`src/rtl/spi_slave_ctrl.sv`:
```
// SPI slave front end: deserialises MEM_WIDTH+2-bit MOSI command frames for the RAM
// and serialises RAM read data back out on MISO, MSB first.
module spi_slave_ctrl #(
  parameter int MEM_WIDTH = 8
) (
  input  logic                 clk,
  input  logic                 rst_n,
  input  logic                 SS_n,
  input  logic                 MOSI,
  output logic                 MISO,
  output logic [MEM_WIDTH+1:0] rx_data,
  output logic                 rx_valid,
  input  logic [MEM_WIDTH-1:0] tx_data,
  input  logic                 tx_valid
);

  localparam int FW = MEM_WIDTH + 2;
  localparam int CW = $clog2(FW + 1);
  localparam int TW = $clog2(MEM_WIDTH + 2);

  typedef enum logic [2:0] {
    IDLE,
    CHK_CMD,
    WRITE,
    READ_ADD,
    READ_DATA
  } state_t;

  state_t               state;
  logic [FW-2:0]        rx_shift;
  logic [CW-1:0]        rx_cnt;
  logic [MEM_WIDTH-1:0] tx_shift;
  logic [TW-1:0]        tx_cnt;
  logic                 rd_addr_received;

  always_ff @(posedge clk or negedge rst_n) begin
    if (!rst_n) begin
      state            <= IDLE;
      rx_shift         <= '0;
      rx_cnt           <= '0;
      tx_shift         <= '0;
      tx_cnt           <= '0;
      rd_addr_received <= 1'b0;
      rx_data          <= '0;
      rx_valid         <= 1'b0;
      MISO             <= 1'b0;
    end else begin
      rx_valid <= 1'b0;
      if (SS_n) begin
        state  <= IDLE;
        rx_cnt <= '0;
        tx_cnt <= '0;
        MISO   <= 1'b0;
      end else begin
        unique case (state)
          IDLE: begin
            state  <= CHK_CMD;
            rx_cnt <= '0;
            tx_cnt <= '0;
            MISO   <= 1'b0;
          end
          CHK_CMD: begin
            rx_shift <= {{(FW-2){1'b0}}, MOSI};
            rx_cnt   <= CW'(1);
            if (!MOSI)                 state <= WRITE;
            else if (!rd_addr_received) state <= READ_ADD;
            else                       state <= READ_DATA;
          end
          WRITE, READ_ADD, READ_DATA: begin
            if (rx_cnt < CW'(FW)) begin
              rx_shift <= {rx_shift[FW-3:0], MOSI};
              rx_cnt   <= rx_cnt + CW'(1);
              if (rx_cnt == CW'(FW - 1)) begin
                rx_data  <= {rx_shift, MOSI};
                rx_valid <= 1'b1;
                if (state == READ_ADD)  rd_addr_received <= 1'b1;
                if (state == READ_DATA) rd_addr_received <= 1'b0;
              end
            end else if (state == READ_DATA) begin
              // tx_cnt: 0 = waiting for RAM, 1..MEM_WIDTH = shifting, MEM_WIDTH+1 = done
              if (tx_cnt == '0) begin
                if (tx_valid) begin
                  MISO     <= tx_data[MEM_WIDTH-1];
                  tx_shift <= {tx_data[MEM_WIDTH-2:0], 1'b0};
                  tx_cnt   <= TW'(1);
                end
              end else if (tx_cnt < TW'(MEM_WIDTH)) begin
                MISO     <= tx_shift[MEM_WIDTH-1];
                tx_shift <= {tx_shift[MEM_WIDTH-2:0], 1'b0};
                tx_cnt   <= tx_cnt + TW'(1);
              end else if (tx_cnt == TW'(MEM_WIDTH)) begin
                MISO   <= 1'b0;
                tx_cnt <= TW'(MEM_WIDTH + 1);
              end
            end
          end
          default: state <= IDLE;
        endcase
      end
    end
  end

endmodule

```
`config.mk`:
```
export PLATFORM = asap7
export DESIGN_NAME = spi_slave_ctrl
export DESIGN_NICKNAME = d
export VERILOG_FILES = /design/src/rtl/spi_slave_ctrl.sv
export SDC_FILE = /design/constraint.sdc
export NUM_CORES = 1
export LEC_CHECK = 0
export ABC_CLOCK_PERIOD_IN_PS = 235
export CAP_MARGIN = 20
export CORE_ASPECT_RATIO = 1.75
export CORE_MARGIN = 1.5
export CORE_UTILIZATION = 53
export CORNER = BC
export DETAILED_ROUTE_END_ITERATION = 12
export DONT_BUFFER_PORTS = 1
export GPL_TIMING_DRIVEN = 0
export PLACE_DENSITY = 0.73
export SYNTH_ARGS = -nofsm -noshare
export SYNTH_HDL_FRONTEND = slang
export SYNTH_SLANG_ARGS = --single-unit
```
`constraint.sdc`:
```
# times in ps, capacitances in fF
create_clock -name clk -period 235 [get_ports clk]
set_clock_uncertainty 10 [all_clocks]
set_input_delay 11.75 -clock clk [delete_from_list [all_inputs] [get_ports clk]]
set_output_delay 11.75 -clock clk [all_outputs]
set_load 0.5 [all_outputs]
```
**Word-level counts from Yosys, hierarchy flattened**

Index checks and enable logic that the tools add are counted.

- Add/subtract/negate cells: 2
- Bitwise operators: 2
- Reductions and logical operators: 14
- Multiplexer cells: 34
- Equal/unequal tests: 14
- Magnitude comparators: 2

Operator list:

| kind | count |
|---|---|
| $mux 4 | 9 |
| $mux 8 | 3 |
| $pmux 9 s2 | 1 |
| $mux 1 | 13 |
| $pmux 4 s3 | 1 |
| $reduce_and 5->1 | 2 |
| $mux 3 | 3 |
| $mux 9 | 1 |
| $ne 3x3->1 const B | 3 |
| $pmux 3 s3 | 1 |
| $add 4x1->4 const B | 2 |
| $eq 4x4->1 const B | 2 |
| $lt 4x4->1 const B | 2 |
| $pmux 4 s2 | 1 |
| $eq 3x2->1 const B | 2 |
| $ne 2x2->1 const B | 3 |
| $reduce_and 6->1 | 1 |
| $reduce_bool 2->1 | 3 |
| $ne 5x5->1 const B | 1 |
| $logic_not 4->1 | 1 |
| $ne 4x4->1 const B | 1 |
| $reduce_and 4->1 | 1 |
| $reduce_bool 4->1 | 1 |
| $eq 3x1->1 const B | 1 |
| other kinds (8) | 9 |

- Register bits: 41
- Logic and storage cells: 77
- Output and inout bits: 12

**Longest topological paths before layout**

Gate-level depths: netlist (run 1).

- Word-level depth: 8
- Gate-level depth with buffers: 7
- Depth with buffers taken out: 5

**Least setup slack after synthesis (run 1)**

OpenSTA, ideal clock, no wires.

- Path type: flip-flop to flip-flop
- Start point: reg state[0]
- End point: reg rx_data[2]
- Data arrival time: 173.4 ps
- Setup slack: 36.9 ps
- Required time: 210.4 ps
- Period minus slack after synthesis: 198.1 ps
- Stages on the path, launching flop included: 8
- Cell sequence: DFFASRHQNx1 BUFx6f NAND2x2 OR2x2 AOI211x1 BUFx3 NAND2x1 OA21x2

- Cells in the longest elaborated chain, start to end: 3
- Elaborated cells between the ends (all ways): 5

Ends and longest elaborated chain:

| item | line | text |
|---|---|---|
| from (decl) | 29 | `state_t state;` |
| from (signal assigned) | 38 | `state <= IDLE;` |
| from (signal assigned) | 50 | `state <= IDLE;` |
| from (signal assigned) | 57 | `state <= CHK_CMD;` |
| $eq 3x2->1 or $eq 3x3->1 (tied branches) | 55 | `unique case (state)` |
| $reduce_or 3->1 * | 55 |  |
| $reduce_and 4->1 (no line) * | n/a |  |
| to (signal assigned) | 74 | `rx_data <= {rx_shift, MOSI};` |
| to (decl) | 11 | `output logic [MEM_WIDTH+1:0] rx_data,` |

Mark *: on every way between the ends. The rest lies on a longest branch, timed or not.
A chain may end at the register's enable or synchronous reset.

**Worst setup path after layout (run 1)**

- Start point: reg rx_cnt[1]
- End point: reg rx_data[0]

- Cells in the longest elaborated chain, start to end: 2
- Elaborated cells between the ends (all ways): 3

Ends and longest elaborated chain:

| item | line | text |
|---|---|---|
| from (decl) | 31 | `logic [CW-1:0] rx_cnt;` |
| from (signal assigned) | 72 | `rx_cnt <= rx_cnt + CW'(1);` |
| $lt 4x4->1 or $eq 4x4->1 (tied branches) | 70, 73 |  |
| $reduce_and 4->1 (no line) * | n/a |  |

Marked as above.

==> results.json, run 1 <==
{
  "status": "finished clean",
  "track_usage_pct": 6.487,
  "synth_cell_types": 33,
  "yosys.area_share.simple_pct": 14.65,
  "grt_max_degree": 41,
  "post-place-ws_ps": 23.61,
  "setup_tns_ps": 0,
  "power.total_w": 0.0005527,
  "first_pass_iters": 4,
  "totalWireLength_microns": 607,
  "ir_drop_uv": 3322,
  "numCtsBuffers": 5,
  "dieWidth_microns": 9.022,
  "slowest_delay_ps": 54,
  "gp_congestion": 0.5170,
  "vias_per_cell": 6.008,
  "seq_area_sq_um": 15.16,
  "core_area_sq_um": 61.50,
  "power_frac_clock_pct": 32.4,
  "rsz0062_at_grt": "false",
  "final.period_utilization_pct": 95.56,
  "overflow": 0,
  "synth_comb_area_leader": "compound AO/OA/AOI/OAI gates",
  "layout_setup_ws_ps": 10.42,
  "clkSinkCount": 40,
  "cts.clk_slew.worst_paths_ps": 28,
  "diodes": 0,
  "cts_max_level": 2,
  "crit_chain": "INVx1, OR4x1, AOI211x1, BUFx3, NAND2x1, BUFx2, OAI21x1, BUFx2",
  "cp_num_buf_inv": 4,
  "dieArea_sq_um": 122.1,
  "vias": 2271,
  "dieHeight_microns": 13.54,
  "crit_path_max_fanout": 10,
  "cp.arrival_ps": 243,
  "drt_iter0_markers": 64,
  "start_util_pct": 54.69,
  "fin_crit_ps": 224.6,
  "cts_tree": "built",
  "final_antenna_net_count": 0,
  "port_buffers": 0,
  "first_global_vias": 2151,
  "drv_slew": 0,
  "synthAdderAreaFrac_pct": 0,
  "hold_violations": 0,
  "synth_seq_cells": 40,
  "p_seq_share_pct": 38.5,
  "nFillCells": 321,
  "p_switching_w": 0.0001938,
  "crit_family": "buffers and inverters",
  "cts_setup_buffers": 0,
  "finalSetupViolations": 0,
  "final_cell_area_sq_um": 40.75,
  "drv_cap": 0,
  "critPathKind": "flip-flop to flip-flop",
  "tightest_slew_ps": 128.1,
  "place_area_sq_um": 37.56,
  "slew-limit-headroom_pct": 59.97,
  "grt_first_pass_wirelength_microns": 1010,
  "ios": 25,
  "netlist_top_cells_area": "DFFASRHQNx1 45%, AO211x2 6.2%, AO21x1 5.5%, NAND2x1 5.2%, OA21x2 4.6%",
  "cts_hold_buffers": 31,
  "synth_warnings": 1,
  "multi_input_area_sq_um": 15.82,
  "crit_required_ps": 254,
  "critPathMostFrequentCell": "BUFx2",
  "clockBufferDepth": 2,
  "synth_xor_area_share_pct": 0.4768,
  "finalNetCount": 314,
  "synth_compound_area_share_pct": 31.90,
  "hold_ws_ps": 1.787,
  "drcViolationCount": 0,
  "leakagePower_nw": 20.42,
  "synth_area_per_cell_sq_um": 0.1502,
  "wire_per_inst_microns": 1.606,
  "synthesis.area_sq_um": 33.64,
  "cp-start-kind": "flip-flop",
  "place_hpwl_microns": 418.1,
  "drive_gt1_share_pct": 32.78,
  "ys_seq_area_share_pct": 45.08,
  "p_comb_share_pct": 29.1,
  "clkLatencyLatePin_ps": 41,
  "cts_root_buffer": "BUFx2",
  "p_sw_share_pct": 35.07,
  "cts_resized": 0,
  "intPower_w": 0.0003588,
  "critical_path.endpoint_type": "flip-flop",
  "area_growth_pct": 21.15,
  "std_cell_rows": 38,
  "yosysTopAreaCellShare_pct": 45.08,
  "hold_class": "primary input to async pin",
  "synthCells": 224,
  "cellPowerDensity_nw_per_um2": 13560,
  "cp_slowest_cell": "DFFASRHQNx1",
  "yosysTopAreaCell": "DFFASRHQNx1",
  "max_freq_ghz": 4.453
}
==> sequential cells by signal, summed over array words and instances, names as in the netlist <==
| name | cells |
|---|---|
| tx_cnt | 4 |
| MISO | 1 |
| rx_cnt | 4 |
| tx_shift | 7 |
| rx_valid | 1 |
| rx_shift | 9 |
| state | 3 |
| rd_addr_received | 1 |
| rx_data | 10 |
==> logic make-up after synthesis <==
family | Yosys count
compound gates | 86
other cells | 1
flops | 40
simple gates | 53
buf+inv | 43
xor+xnor | 1
==> power by group through the flow <==
| stage | logic, W | clock network [W] | registers [W] |
|---|---|---|---|
| global route | 0.000169 | 0.000189 | 0.000214 |
| CTS | 0.000161 | 0.000182 | 0.000213 |
| global placement | 0.000139 | 0 | 0.000218 |
| floorplan | 0.000129 | 0 | 0.000217 |
| finish | 0.000161 | 0.000179 | 0.000213 |
| detailed placement | 0.000140 | 0 | 0.000218 |
==> layout by cell type, fill, tap and decap left out <==
| cell type | instances |
|---|---|
| TIEHIx1 | 40 |
| OR4x1 | 2 |
| BUFx2 | 41 |
| AND4x2 | 1 |
| BUFx3 | 5 |
| NOR2x1 | 8 |
| INVx5 | 1 |
| AO31x2 | 1 |
| BUFx4 | 1 |
| OR3x1 | 5 |
| AO211x2 | 9 |
| OA21x2 | 15 |
| AND2x4 | 1 |
| BUFx12 | 2 |
| AO22x1 | 2 |
| AND3x1 | 4 |
| NAND2x2 | 2 |
| OAI21x1 | 10 |
| OA31x2 | 1 |
| AND2x2 | 4 |
| AND5x1 | 1 |
| AOI21x1 | 11 |
| XNOR2x2 | 1 |
| BUFx6f | 3 |
| OA211x2 | 8 |
| AO32x1 | 3 |
| DFFASRHQNx1 | 40 |
| AOI211x1 | 3 |
| AND4x1 | 2 |
| OR2x2 | 3 |
| OAI22x1 | 1 |
| AO21x1 | 21 |
| AO221x1 | 1 |
| NAND2x1 | 20 |
| INVx1 | 29 |
==> through the flow <==
stage / std cells / util (%)
finish: 378 / 66.26
detailed placement: 339 / 61.07
global route: 378 / 66.26
global placement: 339 / 61.07
CTS: 378 / 66.26
floorplan: 263 / -
==> Yosys cell counts, drive strengths merged <==
| library cell | number |
|---|---|
| DFFASRHQN | 40 |
| INV | 29 |
| NAND2 | 22 |
| AO21 | 21 |
| OA21 | 15 |
| BUF | 14 |
| AOI21 | 11 |
| OAI21 | 10 |
| AO211 | 9 |
| NOR2 | 8 |
| OA211 | 8 |
| AND2 | 5 |
| OR3 | 5 |
| AND3 | 4 |
| AND4 | 3 |
| AO32 | 3 |
| AOI211 | 3 |
| OR2 | 3 |
| AO22 | 2 |
| OR4 | 2 |
| AND5 | 1 |
| AO221 | 1 |
| AO31 | 1 |
| OA31 | 1 |
| OAI22 | 1 |
| TIEHI | 1 |
| XNOR2 | 1 |
==> metal layers <==
layer,routed length [microns],track usage [%],vias to the layer above
M1,-,-,882
M2,223,13.65,1277
M3,326,14.09,97
M4,43,2.004,15
M5,14,1.751,0
M6,0,0,0
M7,0,0,-
==> worst paths after layout <==
check	from	to	slack (ps)	cells past startpoint
max	rx_cnt[1]	rx_data[0]	10	8
min	rst_n	state[1]	2	3
max reg2reg	rx_cnt[1]	rx_data[0]	10	8
min reg2reg	tx_shift[3]	tx_shift[3]	29	1
max in group asynchronous	rst_n	rx_shift[0]	183	3
min in group clk	MOSI	rx_shift[0]	3	4
==> final cells by class <==
| type | instances | share of cell area [%] |
|---|---|---|
| Sequential cell | 40 | 37.21 |
| Buffer | 14 | 3.292 |
| Tie cell | 40 | 4.293 |
| Multi-Input combinational cell | 140 | 38.82 |
| Tap cell | 76 | 5.438 |
| Clock buffer | 7 | 2.039 |
| Inverter | 29 | 3.113 |
| Clock inverter | 1 | 0.2504 |
| Timing Repair Buffer | 31 | 5.546 |
==> worst min-delay path, delay by kind of cell <==
kind / cells / cell delay [ps]
buffers and inverters: 3 / 73
(Power assumes the default switching activity.)
==> run 2, diff against run 1 <==
- ABC_CLOCK_PERIOD_IN_PS: 235 -> 205
- PLACE_DENSITY: 0.73 -> 0.75
- clock period: 235 -> 205 ps (I/O delays scaled with it)
==> run 2 against run 1 <==
  * The flow now finishes with violations (negative hold slack)
  * Combinational power increased by 27%
  * Flip-flop and latch count is the same
  * Highest routed layer unchanged
  * Sequential power increased by 14%
  * Global-route usage about the same
==> results.json, run 2 (synthesis results as in run 1) <==
{
  "slowest_delay_ps": 60,
  "vias_per_cell": 5.959,
  "gr-usage-m3_pct": 14.17,
  "diodes": 0,
  "wire_per_inst_microns": 1.592,
  "cellPowerDensity_nw_per_um2": 15410,
  "p_switching_w": 0.0002285,
  "vias": 2354,
  "dieHeight_microns": 13.54,
  "final_cell_mix": "45 x BUFx2, 40 x DFFASRHQNx1, 40 x TIEHIx1",
  "rsz0062_at_grt": "false",
  "fin_crit_ps": 201.0,
  "crit_family": "flip-flops",
  "cp.arrival_ps": 221,
  "intPower_w": 0.0004262,
  "p_seq_share_pct": 37.1,
  "critical_path.endpoint_type": "flip-flop",
  "drt_iter0_markers": 44,
  "crit_path_max_fanout": 6,
  "clkSinkCount": 40,
  "critPathKind": "flip-flop to flip-flop",
  "clockBufferDepth": 2,
  "slew-limit-headroom_pct": 57.05,
  "nFillCells": 326,
  "track_usage_pct": 6.468,
  "first_pass_iters": 3,
  "setup_tns_ps": 0,
  "first_global_vias": 2134,
  "place_hpwl_microns": 421.2,
  "violations": "negative hold slack",
  "drive_gt1_share_pct": 37.62,
  "final.period_utilization_pct": 98.03,
  "reg_top3": "rx_data x10, rx_shift x9, tx_shift x7",
  "grt_max_degree": 41,
  "cp-start-kind": "flip-flop",
  "finalSetupViolations": 0,
  "grt_busiest_layer": "M3",
  "ios": 25,
  "cts_root_buffer": "BUFx2",
  "hold_ws_ps": -1.831,
  "top_register": "rx_data",
  "totalWireLength_microns": 629,
  "std_cell_rows": 38,
  "status": "complete, but fails checks",
  "final_common_cell": "BUFx2",
  "final_antenna_net_count": 0,
  "largest_register_ffs": 10,
  "clkLatencyLatePin_ps": 41,
  "grt_first_pass_wirelength_microns": 1012,
  "start_util_pct": 54.69,
  "m2_usage_pct": 13.59,
  "power.total_w": 0.0006547,
  "cts.clk_slew.worst_paths_ps": 29,
  "cts_max_level": 2,
  "p_sw_share_pct": 34.90,
  "drv_cap": 0,
  "ir_drop_uv": 3231,
  "crit_chain": "AND4x2, AND2x4, OA31x2, AO21x1, AO32x1",
  "port_buffers": 0,
  "hold_violations": 5,
  "p_comb_share_pct": 31.3,
  "grt_use_m4_pct": 2.039,
  "core_area_sq_um": 61.50,
  "drv_slew": 0,
  "gp_congestion": 0.5249,
  "max_freq_ghz": 4.976,
  "cp_num_buf_inv": 0,
  "cts_tree": "built",
  "hold_class": "primary input to async pin",
  "numCtsBuffers": 5,
  "crit_required_ps": 225,
  "finalNetCount": 331,
  "tightest_slew_ps": 137.4,
  "dieWidth_microns": 9.022,
  "power_frac_clock_pct": 31.6,
  "area_growth_pct": 26.31,
  "drcViolationCount": 0,
  "overflow": 0,
  "leakagePower_nw": 22.41,
  "cp_slowest_cell": "DFFASRHQNx1",
  "dieArea_sq_um": 122.1
}
==> run 2: cell count changes in the layout (fill, tap and decap cells not counted), sizes merged <==
cell | before | now
BUF | 52 | 69
==> run 2: worst paths after layout <==
kind,start,cells past startpoint,to,slack (ps)
setup reg to reg,tx_cnt[3],5,tx_cnt[1],4
min in group clk,tx_valid,5,tx_cnt[1],3
max in group asynchronous,rst_n,3,rx_shift[5],150
hold reg to reg,tx_shift[5],1,tx_shift[5],29
setup / recovery,tx_cnt[3],5,tx_cnt[1],4
hold / removal,rst_n,3,rx_cnt[1],-2
==> run 2: timing repair <==
| item | in CTS | in global routing |
|---|---|---|
| endpoints found under the hold margin | 61 | 1 |
| resized for setup | 1 | 5 |
| setup buffers | 4 | 9 |
| endpoints found under the setup margin | 9 | 12 |
| pin swaps | 2 | 2 |
| hold buffers | 33 | 1 |
| cloned | 0 | 1 |
==> run 2: final cells by class <==
| type | instances | area, sq um | share of cell area (%) |
|---|---|---|---|
| Sequential cell | 40 | 15.16 | 35.69 |
| Inverter | 29 | 1.298 | 3.054 |
| Buffer | 14 | 1.429 | 3.363 |
| Tie cell | 40 | 1.750 | 4.118 |
| Multi-Input combinational cell | 140 | 15.89 | 37.41 |
| Clock inverter | 1 | 0.1021 | 0.2402 |
| Tap cell | 76 | 2.216 | 5.216 |
| Timing Repair Buffer | 48 | 3.805 | 8.957 |
| Clock buffer | 7 | 0.8311 | 1.956 |
==> run 2: per-stage QoR <==
| step | cells | worst slack [ps] | area, sq um | util [%] |
|---|---|---|---|---|
| after floorplan | 263 | 6.948 | 35.34 | - |
| after global placement | 339 | -4.298 | 37.56 | 61.07 |
| after detailed placement | 339 | -6.527 | 37.56 | 61.07 |
| after CTS | 384 | 2.560 | 41.39 | 67.31 |
| after global routing | 395 | 0.2080 | 42.49 | 69.08 |
| final | 395 | 4.037 | 42.49 | 69.08 |
==> run 2: power groups by stage <==
stage	combinational (W)	sequential (W)	clock, W
after floorplan	0.000148	0.000249	0
final	0.000205	0.000243	0.000207
after global placement	0.000160	0.000250	0
after detailed placement	0.000161	0.000250	0
after CTS	0.000191	0.000244	0.000210
after global routing	0.000213	0.000244	0.000218
==> run 2: routing by layer <==
metal  up-vias  wire length [microns]  part of all wire [%]
M7           -                      0                     0
M4          12                     51                   8.1
M6           0                      0                     0
M2        1310                    222                    35
M5           0                     13                   2.1
M1         916                      -                     -
M3         116                    341                    54
==> run 2: worst reg2reg max path, stage by stage, from the launching register on <==
cell	delay, ps
DFFASRHQNx1	60
AND4x2	41
AND2x4	20
OA31x2	27
AO21x1	14
AO32x1	18
==> run 3, diff against run 2 <==
- ABC_CLOCK_PERIOD_IN_PS: 205 -> 260
- CORE_ASPECT_RATIO: 1.75 -> 2
- PLACE_DENSITY: 0.75 -> 0.73
- clock period: 205 -> 260 ps (I/O delays scaled with it)
==> run 3 against run 2 <==
  * The flow now finishes without violations
  * Clock-buffer cell count is 1 lower
  * Die area is 0.83% higher
  * Non-clock buffer count decreased by 17
  * Power is 25% lower
  * Sequential power is 21% lower
  * Critical path depth up 2
  * Critical path type unchanged
==> results.json, run 3 (synthesis results as in run 1) <==
{
  "status": "finished clean",
  "critPathKind": "flip-flop to flip-flop",
  "area_growth_pct": 21.46,
  "drv_cap": 0,
  "drt_iter0_markers": 50,
  "dieWidth_microns": 8.633,
  "crit_family": "flip-flops",
  "largest_register_ffs": 10,
  "critPathMostFrequentCell": "BUFx2",
  "fin_crit_ps": 223.3,
  "tightest_slew_ps": 137.2,
  "cellPowerDensity_nw_per_um2": 11950,
  "finalNetCount": 314,
  "diodes": 0,
  "core_area_sq_um": 62.17,
  "vias": 2252,
  "start_util_pct": 54.10,
  "track_usage_pct": 6.179,
  "crit_chain": "AND4x2, BUFx2, NAND2x1, BUFx2, OA211x2, BUFx2, AOI21x1",
  "cp.arrival_ps": 242,
  "max_freq_ghz": 4.477,
  "grt_max_degree": 41,
  "grt_first_pass_wirelength_microns": 1023,
  "crit_path_max_fanout": 10,
  "final.period_utilization_pct": 85.90,
  "final_cell_mix": "40 x DFFASRHQNx1, 40 x TIEHIx1, 36 x BUFx2",
  "cp_num_buf_inv": 3,
  "port_buffers": 0,
  "overflow": 0,
  "cts.clk_slew.worst_paths_ps": 19,
  "place_hpwl_microns": 439.7,
  "cp-start-kind": "flip-flop",
  "cts_tree": "built",
  "slowest_delay_ps": 58,
  "drcViolationCount": 0,
  "post-place-ws_ps": 48.06,
  "nFillCells": 312,
  "wl_m2_microns": 219,
  "totalWireLength_microns": 609,
  "hold_class": "primary input to flip-flop",
  "numCtsBuffers": 5,
  "seq_area_sq_um": 15.16,
  "wl_m4_microns": 32,
  "clkLatencyLatePin_ps": 42,
  "cts_root_buffer": "BUFx4",
  "drive_gt1_share_pct": 32.78,
  "final_antenna_net_count": 0,
  "cp_slowest_cell": "DFFASRHQNx1",
  "vias_per_cell": 5.865,
  "gp_congestion": 0.5062,
  "slew-limit-headroom_pct": 57.13,
  "cts_resized": 0,
  "hold_violations": 0,
  "dieHeight_microns": 14.27,
  "leakagePower_nw": 20.33,
  "power.total_w": 0.0004882,
  "cts_max_level": 2,
  "setup_tns_ps": 0,
  "drv_slew": 0,
  "multi_input_area_sq_um": 15.82,
  "wire_per_inst_microns": 1.586,
  "first_global_vias": 2165,
  "rsz0062_at_grt": "false",
  "first_pass_iters": 3,
  "dieArea_sq_um": 123.2,
  "clkSinkCount": 40,
  "critical_path.endpoint_type": "flip-flop",
  "reg_top3": "rx_data x10, rx_shift x9, tx_shift x7",
  "m3_length_microns": 344,
  "std_cell_rows": 41,
  "crit_required_ps": 279,
  "clockBufferDepth": 2,
  "ios": 25,
  "ir_drop_uv": 7783,
  "finalSetupViolations": 0,
  "top_register": "rx_data",
  "layout_setup_ws_ps": 36.66,
  "hold_ws_ps": 1.217
}
==> run 3: worst min-delay path, delay by kind of cell <==
kind | cells | cell delay (ps)
buf+inv | 2 | 28
compound gates | 2 | 26
==> run 3: where the power goes <==
part,internal (W),switching [W]
registers,0.000182,0.0000105
clock network,0.0000686,0.0000812
logic,0.0000611,0.0000845
total,0.000312,0.000176
==> run 3: what timing repair did <==
item | CTS | global route
hold endpoints to repair | 56 | 0
hold buffers | 31 | 0
setup buffers | 0 | 0
==> run 3: cell type report <==
class                           count  area share, %
Timing Repair Buffer               31          5.532
Tap cell                           82          5.853
Tie cell                           40          4.283
Inverter                           29          3.105
Buffer                             14          3.283
Clock inverter                      2         0.4283
Clock buffer                        6          1.677
Sequential cell                    40          37.12
Multi-Input combinational cell    140          38.72
==> run 3: final timing paths <==
| path | from | endpoint | slack (ps) | depth (start not counted) |
|---|---|---|---|---|
| max | tx_cnt[3] | tx_shift[4] | 37 | 7 |
| min | MOSI | rx_shift[0] | 1 | 4 |
| max reg2reg | tx_cnt[3] | tx_shift[4] | 37 | 7 |
| min reg2reg | tx_shift[6] | tx_shift[6] | 29 | 1 |
| max in group asynchronous | rst_n | rx_shift[2] | 205 | 3 |
| min in group asynchronous | rst_n | tx_cnt[1] | 3 | 3 |
==> run 3: per-layer routing <==
metal / vias up / track usage (%) / share of wire, %
M7: - / 0 / 0
M3: 82 / 13.74 / 56
M6: 0 / 0 / 0
M5: 0 / 1.595 / 2.1
M4: 14 / 1.816 / 5.3
M1: 882 / - / -
M2: 1274 / 12.62 / 36
==> run 3: stage by stage <==
step | util (%) | area, sq um | instances
after floorplan | - | 35.34 | 263
final | 65.71 | 40.85 | 384
after global placement | 60.69 | 37.73 | 345
after global routing | 65.71 | 40.85 | 384
after detailed placement | 60.69 | 37.73 | 345
after CTS | 65.71 | 40.85 | 384
